==> src/rtl/demux1hot_stage.sv <==
// demux1hot_stage: registered one-hot demultiplexer with a single-entry
// pipeline register between one valid/ready producer and OUTPUTS consumers.
//
// Ports:
//   clk, rst          rising-edge clock, asynchronous active-high reset
//   in_valid/ready    producer handshake; in_data payload, in_sel one-hot
//                     destination sampled with the payload
//   out_valid/ready   per-destination handshake (at most one valid bit set)
//   out_data          payload shared by every destination
//   err               one-cycle pulse after a malformed select is accepted
//   err_sticky        set by any err pulse, cleared only by rst
//   dlv_cnt           per-output delivery counters, output i at
//                     [i*CNT_WIDTH +: CNT_WIDTH]
//
// Optional: define DEMUX1HOT_DLV_CNT_EN to build saturating delivery
// counters; otherwise dlv_cnt is tied to zero and no counter flops exist.

module demux1hot_stage #(
  parameter int OUTPUTS   = 2,
  parameter int WIDTH     = 1,
  parameter int CNT_WIDTH = 16
) (
  input  logic                           clk,
  input  logic                           rst,
  input  logic                           in_valid,
  output logic                           in_ready,
  input  logic [WIDTH-1:0]               in_data,
  input  logic [OUTPUTS-1:0]             in_sel,
  output logic [OUTPUTS-1:0]             out_valid,
  input  logic [OUTPUTS-1:0]             out_ready,
  output logic [WIDTH-1:0]               out_data,
  output logic                           err,
  output logic                           err_sticky,
  output logic [OUTPUTS*CNT_WIDTH-1:0]   dlv_cnt
);

  typedef enum logic {EMPTY, FULL} state_t;

  state_t             state;
  logic [OUTPUTS-1:0] sel_q;
  logic [WIDTH-1:0]   data_q;
  logic               sel_ok;
  logic               deliver;
  logic               accept;

  assign sel_ok  = ($countones(in_sel) == 1);

  // Only the ready bit picked by the held select can complete a delivery.
  assign deliver = (state == FULL) && (|(sel_q & out_ready));
  assign in_ready = (state == EMPTY) || deliver;
  assign accept   = in_valid && in_ready;

  // sel_q is cleared whenever the stage empties, so it doubles as out_valid.
  assign out_valid = sel_q;
  assign out_data  = data_q;

  always_ff @(posedge clk or posedge rst) begin
    if (rst) begin
      state      <= EMPTY;
      sel_q      <= '0;
      data_q     <= '0;
      err        <= 1'b0;
      err_sticky <= 1'b0;
    end else begin
      err <= accept && !sel_ok;
      if (accept && !sel_ok) begin
        err_sticky <= 1'b1;
      end
      // A malformed accept is dropped, so it falls through to the
      // deliver/hold branches exactly as if no item had arrived.
      if (accept && sel_ok) begin
        state  <= FULL;
        sel_q  <= in_sel;
        data_q <= in_data;
      end else if (deliver) begin
        state <= EMPTY;
        sel_q <= '0;
      end
    end
  end

`ifdef DEMUX1HOT_DLV_CNT_EN
  logic [CNT_WIDTH-1:0] cnt_q [OUTPUTS];

  always_ff @(posedge clk or posedge rst) begin
    if (rst) begin
      for (int i = 0; i < OUTPUTS; i++) begin
        cnt_q[i] <= '0;
      end
    end else begin
      for (int i = 0; i < OUTPUTS; i++) begin
        if (deliver && sel_q[i] && !(&cnt_q[i])) begin
          cnt_q[i] <= cnt_q[i] + {{(CNT_WIDTH-1){1'b0}}, 1'b1};
        end
      end
    end
  end

  for (genvar g = 0; g < OUTPUTS; g++) begin : g_cnt
    assign dlv_cnt[g*CNT_WIDTH +: CNT_WIDTH] = cnt_q[g];
  end
`else
  assign dlv_cnt = '0;
`endif

endmodule

==> config.mk <==
export PLATFORM = ihp-sg13g2
export DESIGN_NAME = demux1hot_stage
export DESIGN_NICKNAME = d
export VERILOG_FILES = /design/src/rtl/demux1hot_stage.sv
export SDC_FILE = /design/constraint.sdc
export NUM_CORES = 1
export LEC_CHECK = 0
export BUFFER_PORTS_ARGS = -buffer_cell sg13g2_buf_4
export CORE_AREA = 20 20 83 86
export CTS_BUF_LIST = sg13g2_buf_8
export CTS_CLUSTER_SIZE = 5
export DETAILED_ROUTE_END_ITERATION = 16
export DIE_AREA = 0 0 103 106
export PLACE_DENSITY = 0.51
export SYNTH_ARGS = -nofsm -noshare
export SYNTH_HDL_FRONTEND = slang
export SYNTH_SLANG_ARGS = --single-unit
==> constraint.sdc <==
create_clock -name clk -period 0.8 [get_ports clk]
set_input_delay 0.04 -clock clk [delete_from_list [all_inputs] [get_ports clk]]
set_output_delay 0.04 -clock clk [all_outputs]
set_load 0.02 [all_outputs]
==> metrics.cfg, run 1 <==
[detailed_routing]
drcViolationCount = 0
vias_per_cell = 3.98
final_antenna_net_count = 0
dr.pass1.iters = 4
num_vias = 338
wl_um = 1990
wl_per_cell_um = 23.4
drt_iter0_markers = 8

[cts]
clk_pin_slew_ns = 0.02
root_buffer = buf_8
cts_buffers = 3
clockBufferDepth = 2
clk_latency_ns = 0.12
cts_hold_buf = 0
clkSinkCount = 6
cts_tree = done
cts_max_level = 1
cts_setup_buffers = 0
cts_resized = 0

[final_layout]
multi_input_area_um2 = 223
fill_cells = 263
diodes = 0
instances_no_fill = 85
final_layout_size_suffix_gt1_frac = 0.259
area_delta_synth_final_pct = 35.4
seqCellArea_um2 = 298
fin_nets = 94

[worst_setup_path]
cp_max_fo = 5
cpMaxStageDelayCell = dfrbpq_2
startpoint_type = register
crit_chain = a22oi_1 > and2_2 > nor2_2 > mux2_1
cp-end-kind = register
cp.required_ns = 0.80
critPathKind = register to register
arrival_ns = 0.74
crit_path_max_incr_delay_ns = 0.19

[yosys]
synthCells = 67
yosysMostFrequentCell = buf_1
yosys_register_bits = 6
synth_top_area_frac = 0.375
yosys_warnings = 1
ys_seq_area_frac = 0.375
yosysTopAreaCell = dfrbpq_1
synth.avg_cell_area_um2 = 11.7
synth_area_um2 = 784
synth_area_leaders = dfrbpq_1 (38%), buf_1 (30%), o21ai_1 (4.6%)
synth_flop_cell = dfrbpq_1
synth_commonest_cells = buf_1 (32), dfrbpq_1 (6), inv_1 (5)
synthDistinctLibCells = 17

[timing]
slew_violations = 0
whs_ns = 0.0923
hold_viol = 0
fmax_mhz = 1350
min_period_ns = 0.741
tightest_slew_ns = 0.174
fin_crit_sh = 0.926
rsz0062_at_grt = false
setup_tns_ns = 0
slew-limit-headroom = 0.931
setup_violations = 0
fin_skew_ns = 0.000331
fanout_violations = 0

[flow_run]
maxCapViolCount = 0

[grt]
grt_pass1_vias = 368
grt_pass1_wl_um = 2810
grt_overflow = 0
grt_max_degree = 7
grt_usage = 0.0262
antenna_found_initial = 0

[place]
port_buffers = 13
place_inst = 81
place_congestion = 0.587
dp_hpwl_um = 1770

[power]
p_leak_nw = 175
vdd_drop_max_mv = 3.88
cellPowerDensity_nw_per_um2 = 1350

[outcome]
outcome = finished, final reports clean

[worst_hold_path]
hp-class = input port to register

[floorplan]
fp-row-count = 16
die_area_um2 = 10900
io_pins = 46
die_h_um = 106
dieWidth_um = 103
core_area_um2 = 3770
start_util = 0.208
nWellTaps = 0

sequential cells by signal, indices dropped and copies added, names as in the netlist:
name / count
err: 1
err_sticky: 1
out_data: 1
out_valid: 2
state: 1
cell usage in the layout (no fill, tap or decap), drive strengths merged:
cell type | netlist | final
dfrbpq | 6 | 6
nand2 | 4 | 4
a22oi | 1 | 1
tielo | 1 | 32
nor3 | 1 | 1
o21ai | 4 | 4
nor2 | 4 | 4
xor2 | 1 | 1
a21oi | 3 | 3
nand2b | 1 | 1
and2 | 1 | 1
or2 | 1 | 1
buf | 32 | 18
mux2 | 1 | 1
nor2b | 1 | 1
inv | 5 | 6
final timing paths:
kind / startpoint / to / slack [ns] / cells after the start
max: out_valid[0] / out_data / 0.06 / 4
min: in_sel[0] / out_valid[1] / 0.09 / 2
max reg2reg: out_valid[0] / out_data / 0.06 / 4
min reg2reg: err_sticky / err_sticky / 0.32 / 1
max in group asynchronous: rst / out_valid[0] / 0.52 / 2
min in group asynchronous: rst / out_valid[1] / 0.26 / 2
worst max-delay path, delay by kind of cell, from the launching register on:
family	cells	cell delay [ns]
multiplexers	1	0.15
flip-flops	1	0.19
AND/OR/NAND/NOR	2	0.20
AO/OA/AOI/OAI	1	0.08
per-stage QoR:
stage                     power [W]   util  worst slack (ns)  instance area, um^2
after floorplan            0.000881      -            0.0234                 1010
after global placement      0.00106  0.261            0.0743                  983
after detailed placement    0.00106  0.261            0.0548                  983
after CTS                   0.00144  0.281            0.0232                 1060
after global routing        0.00152  0.281           0.00349                 1060
final                       0.00143  0.281            0.0591                 1060
where the power goes:
| part | switching (W) | internal (W) | total [W] |
|---|---|---|---|
| Combinational | 0.000271 | 0.000198 | 0.000469 |
| Clock | 0.0000949 | 0.000279 | 0.000374 |
| Sequential | 0.0000473 | 0.000544 | 0.000591 |
| Total | 0.000413 | 0.00102 | 0.00143 |
cell type report:
type / instances / share of cell area
Sequential cell: 6 / 0.280
Tie cell: 32 / 0.219
Multi-Input combinational cell: 23 / 0.210
Timing Repair Buffer: 15 / 0.191
Clock buffer: 3 / 0.0667
Inverter: 5 / 0.0274
Clock inverter: 1 / 0.00513
cells by family after synthesis:
family,after synthesis,synth area share
buffers and inverters,37,0.331
other,1,0.00926
AND/OR/NAND/NOR,13,0.148
multiplexers,1,0.0231
AO/OA/AOI/OAI,8,0.0949
XOR/XNOR,1,0.0185
flip-flops,6,0.375
metal layers:
| metal | vias up | wire length [um] | track usage |
|---|---|---|---|
| Metal4 | 0 | 10 | 0 |
| Metal5 | - | 0 | 0 |
| Metal2 | 147 | 809 | 0.0529 |
| Metal1 | 185 | - | - |
| Metal3 | 6 | 1170 | 0.0517 |
Power figures use the tool's default switching activity.
==> run 2: changes to the inputs <==
PLACE_DENSITY = unset   (was 0.51)
==> run 2 against run 1 <==
Effect of this change: worst setup slack lost 0.020 ns; clock power is essentially flat; core utilization grew 0.38 points; fmax shrank 2.6%; routed wire length is essentially flat; sequential power grew 0.7%; global-route usage grew 0.13 points; worst hold slack gained 0.0093 ns; design area grew 1.4%; sequential cell count is the same; largest cell class unchanged.
==> metrics.cfg, run 2 (synthesis results as in run 1) <==
[worst_hold_path]
holdPathStages = 3  ; +1
hold_start = in_valid
min_to = err
hp-class = input port to register

[final_layout]
largest_reg_flops = 2  ; unchanged
layout_commonest_cell = tielo
multi_input_area_um2 = 223  ; unchanged
fin_nets = 96  ; +2.1%
fill_cells = 265  ; +0.76%
final_cell_mix = tielo (32), buf_4 (13), inv_1 (5)
area_delta_synth_final_pct = 37.3
fin_util = 0.285  ; +0.00385
diodes = 0  ; unchanged
seqCellArea_um2 = 298  ; unchanged
final_layout_size_suffix_gt1_frac = 0.253  ; -0.00595
instances_no_fill = 87  ; +2.4%

[detailed_routing]
dr.pass1.iters = 3  ; -1
drcViolationCount = 0  ; unchanged
metal3_length_um = 1230  ; +5.3%
num_vias = 353  ; +4.4%
wl_metal4_um = 0  ; -100%
metal2Wirelength_um = 758  ; -6.3%
wl_per_cell_um = 22.9  ; -2.2%
final_antenna_net_count = 0  ; unchanged
drt_iter0_markers = 14  ; +6
vias_per_cell = 4.06  ; +2.0%
wl_um = 1990  ; about the same

[cts]
cts_max_level = 1  ; unchanged
cts_buffers = 3  ; unchanged
root_buffer = buf_8
clk_latency_ns = 0.12  ; about the same
clk_pin_slew_ns = 0.02  ; about the same
cts_hold_buf = 0  ; unchanged
cts_tree = done
clkSinkCount = 6  ; unchanged
clockBufferDepth = 2  ; unchanged

[floorplan]
io_pins = 46  ; unchanged
die_area_um2 = 10900  ; unchanged
start_util = 0.208  ; unchanged
die_h_um = 106  ; unchanged
fp-row-count = 16  ; unchanged
nWellTaps = 0  ; unchanged
dieWidth_um = 103  ; unchanged
core_area_um2 = 3770  ; unchanged

[grt]
antenna_found_initial = 0  ; unchanged
grt_usage = 0.0276  ; +0.00135
grt_overflow = 0  ; unchanged
grt_max_degree = 7  ; unchanged
grt_pass1_vias = 376  ; +2.2%
grt_pass1_wl_um = 2950  ; +5.1%

[timing]
worst_slack_ns = 0.0390  ; -0.0201 ns
slew-limit-headroom = 0.934  ; +0.00387
tightest_slew_ns = 0.164  ; -0.00969 ns
min_period_ns = 0.761  ; +0.0201 ns
fin_skew_ns = 0.00139  ; +0.00105 ns
fmax_mhz = 1310  ; -2.6%
setup_violations = 0  ; unchanged
fin_crit_sh = 0.951  ; +0.0252
hold_viol = 0  ; unchanged
fanout_violations = 0  ; unchanged
slew_violations = 0  ; unchanged

[power]
cellPowerDensity_nw_per_um2 = 1350  ; +0.24%
p_leak_nw = 173  ; -1.0%
vdd_drop_max_mv = 4.71  ; +21%

[place]
place_inst = 80  ; -1.2%
place_congestion = 0.585  ; -0.36%
dp_slack_ns = 0.0349  ; -0.0200 ns
port_buffers = 13  ; unchanged

[worst_setup_path]
critPathKind = register to register
startpoint_type = register
arrival_ns = 0.76  ; +0.02 ns
crit_chain = a22oi_1 > and2_2 > nor2_2 > mux2_1
crit_path_max_incr_delay_ns = 0.19  ; about the same
cpMaxStageDelayCell = dfrbpq_2
rr_worst_depth = 4  ; unchanged
r2r-end = out_data
cp_max_fo = 5  ; unchanged
r2r_slack_ns = 0.04  ; -0.02 ns
r2r_start = out_valid[0]
cp.required_ns = 0.80  ; about the same
cp-end-kind = register

[outcome]
outcome = finished, final reports clean

[flow_run]
maxCapViolCount = 0  ; unchanged

## run 2: cell count changes in the layout (fill, tap and decap cells not counted)
cell   delta
buf_1     +2
## run 2: worst max-delay path by stage
stage,startpoint,end,cells past startpoint
after CTS,out_valid[0],in_ready,4
after global placement,out_valid[0],out_data,4
final,out_valid[0],out_data,4
after floorplan,out_valid[0],out_data,4
after global routing,out_valid[1],out_data,4
after detailed placement,out_valid[0],out_data,4
## run 2: final cells by class
cell class,count,share of cell area
Clock buffer,3,0.0658
Multi-Input combinational cell,23,0.207
Inverter,5,0.0270
Tie cell,32,0.216
Clock inverter,1,0.00506
Timing Repair Buffer,17,0.202
Sequential cell,6,0.277
## run 2: what timing repair did
| action | in CTS | in global routing |
|---|---|---|
| endpoints found under the hold margin | 0 | 0 |
| setup buffers | 0 | 3 |
| resized for setup | 0 | 1 |
| setup endpoints to repair | 0 | 2 |
## run 2: layer usage
layer,vias up,track usage,share of wire
Metal1,188,-,-
Metal4,0,0,0
Metal5,-,0,0
Metal3,0,0.0550,0.62
Metal2,165,0.0547,0.38
## run 2: power breakdown
part | switching (W) | internal, W
combinational | 0.000280 | 0.000211
sequential | 0.0000505 | 0.000544
clock | 0.0000923 | 0.000278
total | 0.000423 | 0.00103
## run 2: worst max-delay path, delay by kind of cell (launching register included)
kind            cells  cell delay (ns)
compound gates      1             0.09
flops               1             0.19
mux                 1             0.16
simple gates        2             0.20
## run 2: metrics by stage
stage	total power (W)	setup TNS, ns	instance area (um^2)	hold WS (ns)
final	0.00146	0	1080	0.102
after global routing	0.00153	-0.00133	1080	0.104
after CTS	0.00143	0	1050	0.0987
after detailed placement	0.00105	0	976	0.218
after global placement	0.00104	0	976	0.227
after floorplan	0.000881	0	1010	0.122
==> run 3: changes to the inputs <==
BUFFER_PORTS_ARGS = -buffer_cell sg13g2_buf_2   (was -buffer_cell sg13g2_buf_4)
==> run 3 against run 2 <==
Effect of this change: sequential share of layout area increased by 0.92 points; die area unchanged; clock skew decreased by 0.00060 ns; via count increased by 4.5%; design area decreased by 3.2%; global-route usage about the same; worst hold slack got worse by 0.0063 ns; total power increased by 2.2%; highest routed layer is now Metal4.
==> metrics.cfg, run 3 (synthesis results as in run 1) <==
[final_layout]
diodes = 0  ; unchanged
instances_no_fill = 90  ; +3.4%
fin_nets = 99  ; +3.1%
fin_util = 0.276  ; -0.00913
area_delta_synth_final_pct = 32.9
largest_reg_flops = 2  ; unchanged
final_layout_size_suffix_gt1_frac = 0.244  ; -0.00843
final_cell_mix = tielo (32), buf_2 (12), buf_1 (7), inv_1 (5)
layout_commonest_cell = tielo

[worst_setup_path]
cp-end-kind = register
cpMostUsedCell = o21ai_1
critPathKind = register to register
cp.required_ns = 0.79  ; about the same
arrival_ns = 0.76  ; about the same
crit_chain = a22oi_1 > and2_2 > buf_1 > o21ai_1 > o21ai_1
r2r_slack_ns = 0.03  ; about the same
cpMaxStageDelayCell = dfrbpq_2
cp_max_fo = 5  ; unchanged
startpoint_type = register
crit_path_max_incr_delay_ns = 0.18  ; about the same

[floorplan]
start_util = 0.208  ; unchanged
die_area_um2 = 10900  ; unchanged
dieWidth_um = 103  ; unchanged
io_pins = 46  ; unchanged
nWellTaps = 0  ; unchanged
die_h_um = 106  ; unchanged
fp-row-count = 16  ; unchanged
core_area_um2 = 3770  ; unchanged

[timing]
min_period_ns = 0.770  ; +0.00929 ns
hold_viol = 0  ; unchanged
fanout_violations = 0  ; unchanged
fin_crit_sh = 0.963  ; +0.0116
fin_skew_ns = 0.000789  ; -0.000597 ns
slew-limit-headroom = 0.929  ; -0.00550
tightest_slew_ns = 0.178  ; +0.0138 ns
setup_violations = 0  ; unchanged
rsz0062_at_grt = true
fmax_mhz = 1300  ; -1.2%
slew_violations = 0  ; unchanged

[grt]
antenna_found_initial = 0  ; unchanged
grt_max_degree = 7  ; unchanged
grt_pass1_wl_um = 2970  ; +0.71%
grt_overflow = 0  ; unchanged
grtUsagemetal2 = 0.0593  ; +0.00460
busiest_layer = Metal2
grt_pass1_vias = 383  ; +1.9%
grt_usage = 0.0272  ; -0.000385
use_metal4 = 0  ; unchanged
gr-usage-metal3 = 0.0504  ; -0.00461

[power]
power.switching_w = 0.000452  ; +6.8%
p_total_w = 0.00149  ; +2.2%
vdd_drop_max_mv = 7.98  ; +70%
combPwrFrac = 0.349  ; +0.012
p_leak_nw = 175  ; +1.4%
p_clk_frac = 0.256  ; about the same
p_int_w = 0.00104  ; +0.27%
p_sw_frac = 0.304  ; +0.0132
power_frac_seq = 0.395  ; -0.013
cellPowerDensity_nw_per_um2 = 1430  ; +5.6%

[cts]
clockBufferDepth = 2  ; unchanged
cts_tree = done
clkSinkCount = 6  ; unchanged
cts_max_level = 1  ; unchanged
cts_buffers = 3  ; unchanged
root_buffer = buf_8
clk_latency_ns = 0.12  ; about the same
clk_pin_slew_ns = 0.02  ; about the same
cts_hold_buf = 0  ; unchanged

[place]
port_buffers = 13  ; unchanged
place_congestion = 0.584  ; about the same
dp_hpwl_um = 1770
place_inst = 80  ; unchanged

[detailed_routing]
drcViolationCount = 0  ; unchanged
num_vias = 369  ; +4.5%
dr.pass1.iters = 4  ; +1
final_antenna_net_count = 0  ; unchanged
vias_per_cell = 4.10  ; +1.0%
wl_per_cell_um = 24.2  ; +5.9%
drt_iter0_markers = 27  ; +13
wl_um = 2180  ; +9.6%

[worst_hold_path]
hp-class = input port to register

[outcome]
outcome = finished, final reports clean

[flow_run]
maxCapViolCount = 0  ; unchanged

## run 3: power by group through the flow
stage          Combinational (W)  Clock, W  Sequential, W
2_1_floorplan           0.000250         0       0.000631
3_3_place_gp            0.000387         0       0.000592
3_5_place_dp            0.000398         0       0.000599
4_1_cts                 0.000399  0.000388       0.000597
5_1_grt                 0.000577  0.000400       0.000596
6_report                0.000519  0.000381       0.000588
## run 3: per-layer routing
| metal | routed length (um) | up-vias |
|---|---|---|
| Metal3 | 1150 | 13 |
| Metal4 | 78 | 0 |
| Metal1 | - | 195 |
| Metal2 | 954 | 161 |
| Metal5 | 0 | - |
## run 3: cell type report
type | instances | area (um^2)
fill | 267 | 2730
sequential | 6 | 298
tie | 32 | 232
multi-input combinational | 23 | 223
timing repair buffer | 20 | 183
clock buffer | 3 | 70.8
inverter | 5 | 29.0
clock inverter | 1 | 5.44
## run 3: final timing paths
kind                               from            to  cells past startpoint
max                        out_valid[0]  out_valid[1]                      5
min in group asynchronous           rst      out_data                      2
max reg2reg                out_valid[0]  out_valid[1]                      5
max in group asynchronous           rst         state                      2
min                           in_sel[0]  out_valid[1]                      2
min reg2reg                  err_sticky    err_sticky                      1
## run 3: critical path: cells and delay by family (launching register included)
kind                   cells  cell delay, ns
AO/OA/AOI/OAI              3            0.20
AND/OR/NAND/NOR            1            0.17
flip-flops                 1            0.18
buffers and inverters      1            0.09
## run 3: through the flow
step / setup slack [ns] / setup TNS, ns / area, um^2 / hold WS, ns
floorplan: 0.0234 / 0 / 1010 / 0.122
global placement: 0.0807 / 0 / 905 / 0.214
detailed placement: 0.0385 / 0 / 905 / 0.221
CTS: 0.00100 / 0 / 982 / 0.0917
global route: -0.0242 / -0.0384 / 1040 / 0.0999
finish: 0.0297 / 0 / 1040 / 0.0953
## run 3: what timing repair did
action	CTS	global route
setup buffers	0	6
endpoints found under the setup margin	0	4
resized for setup	0	2
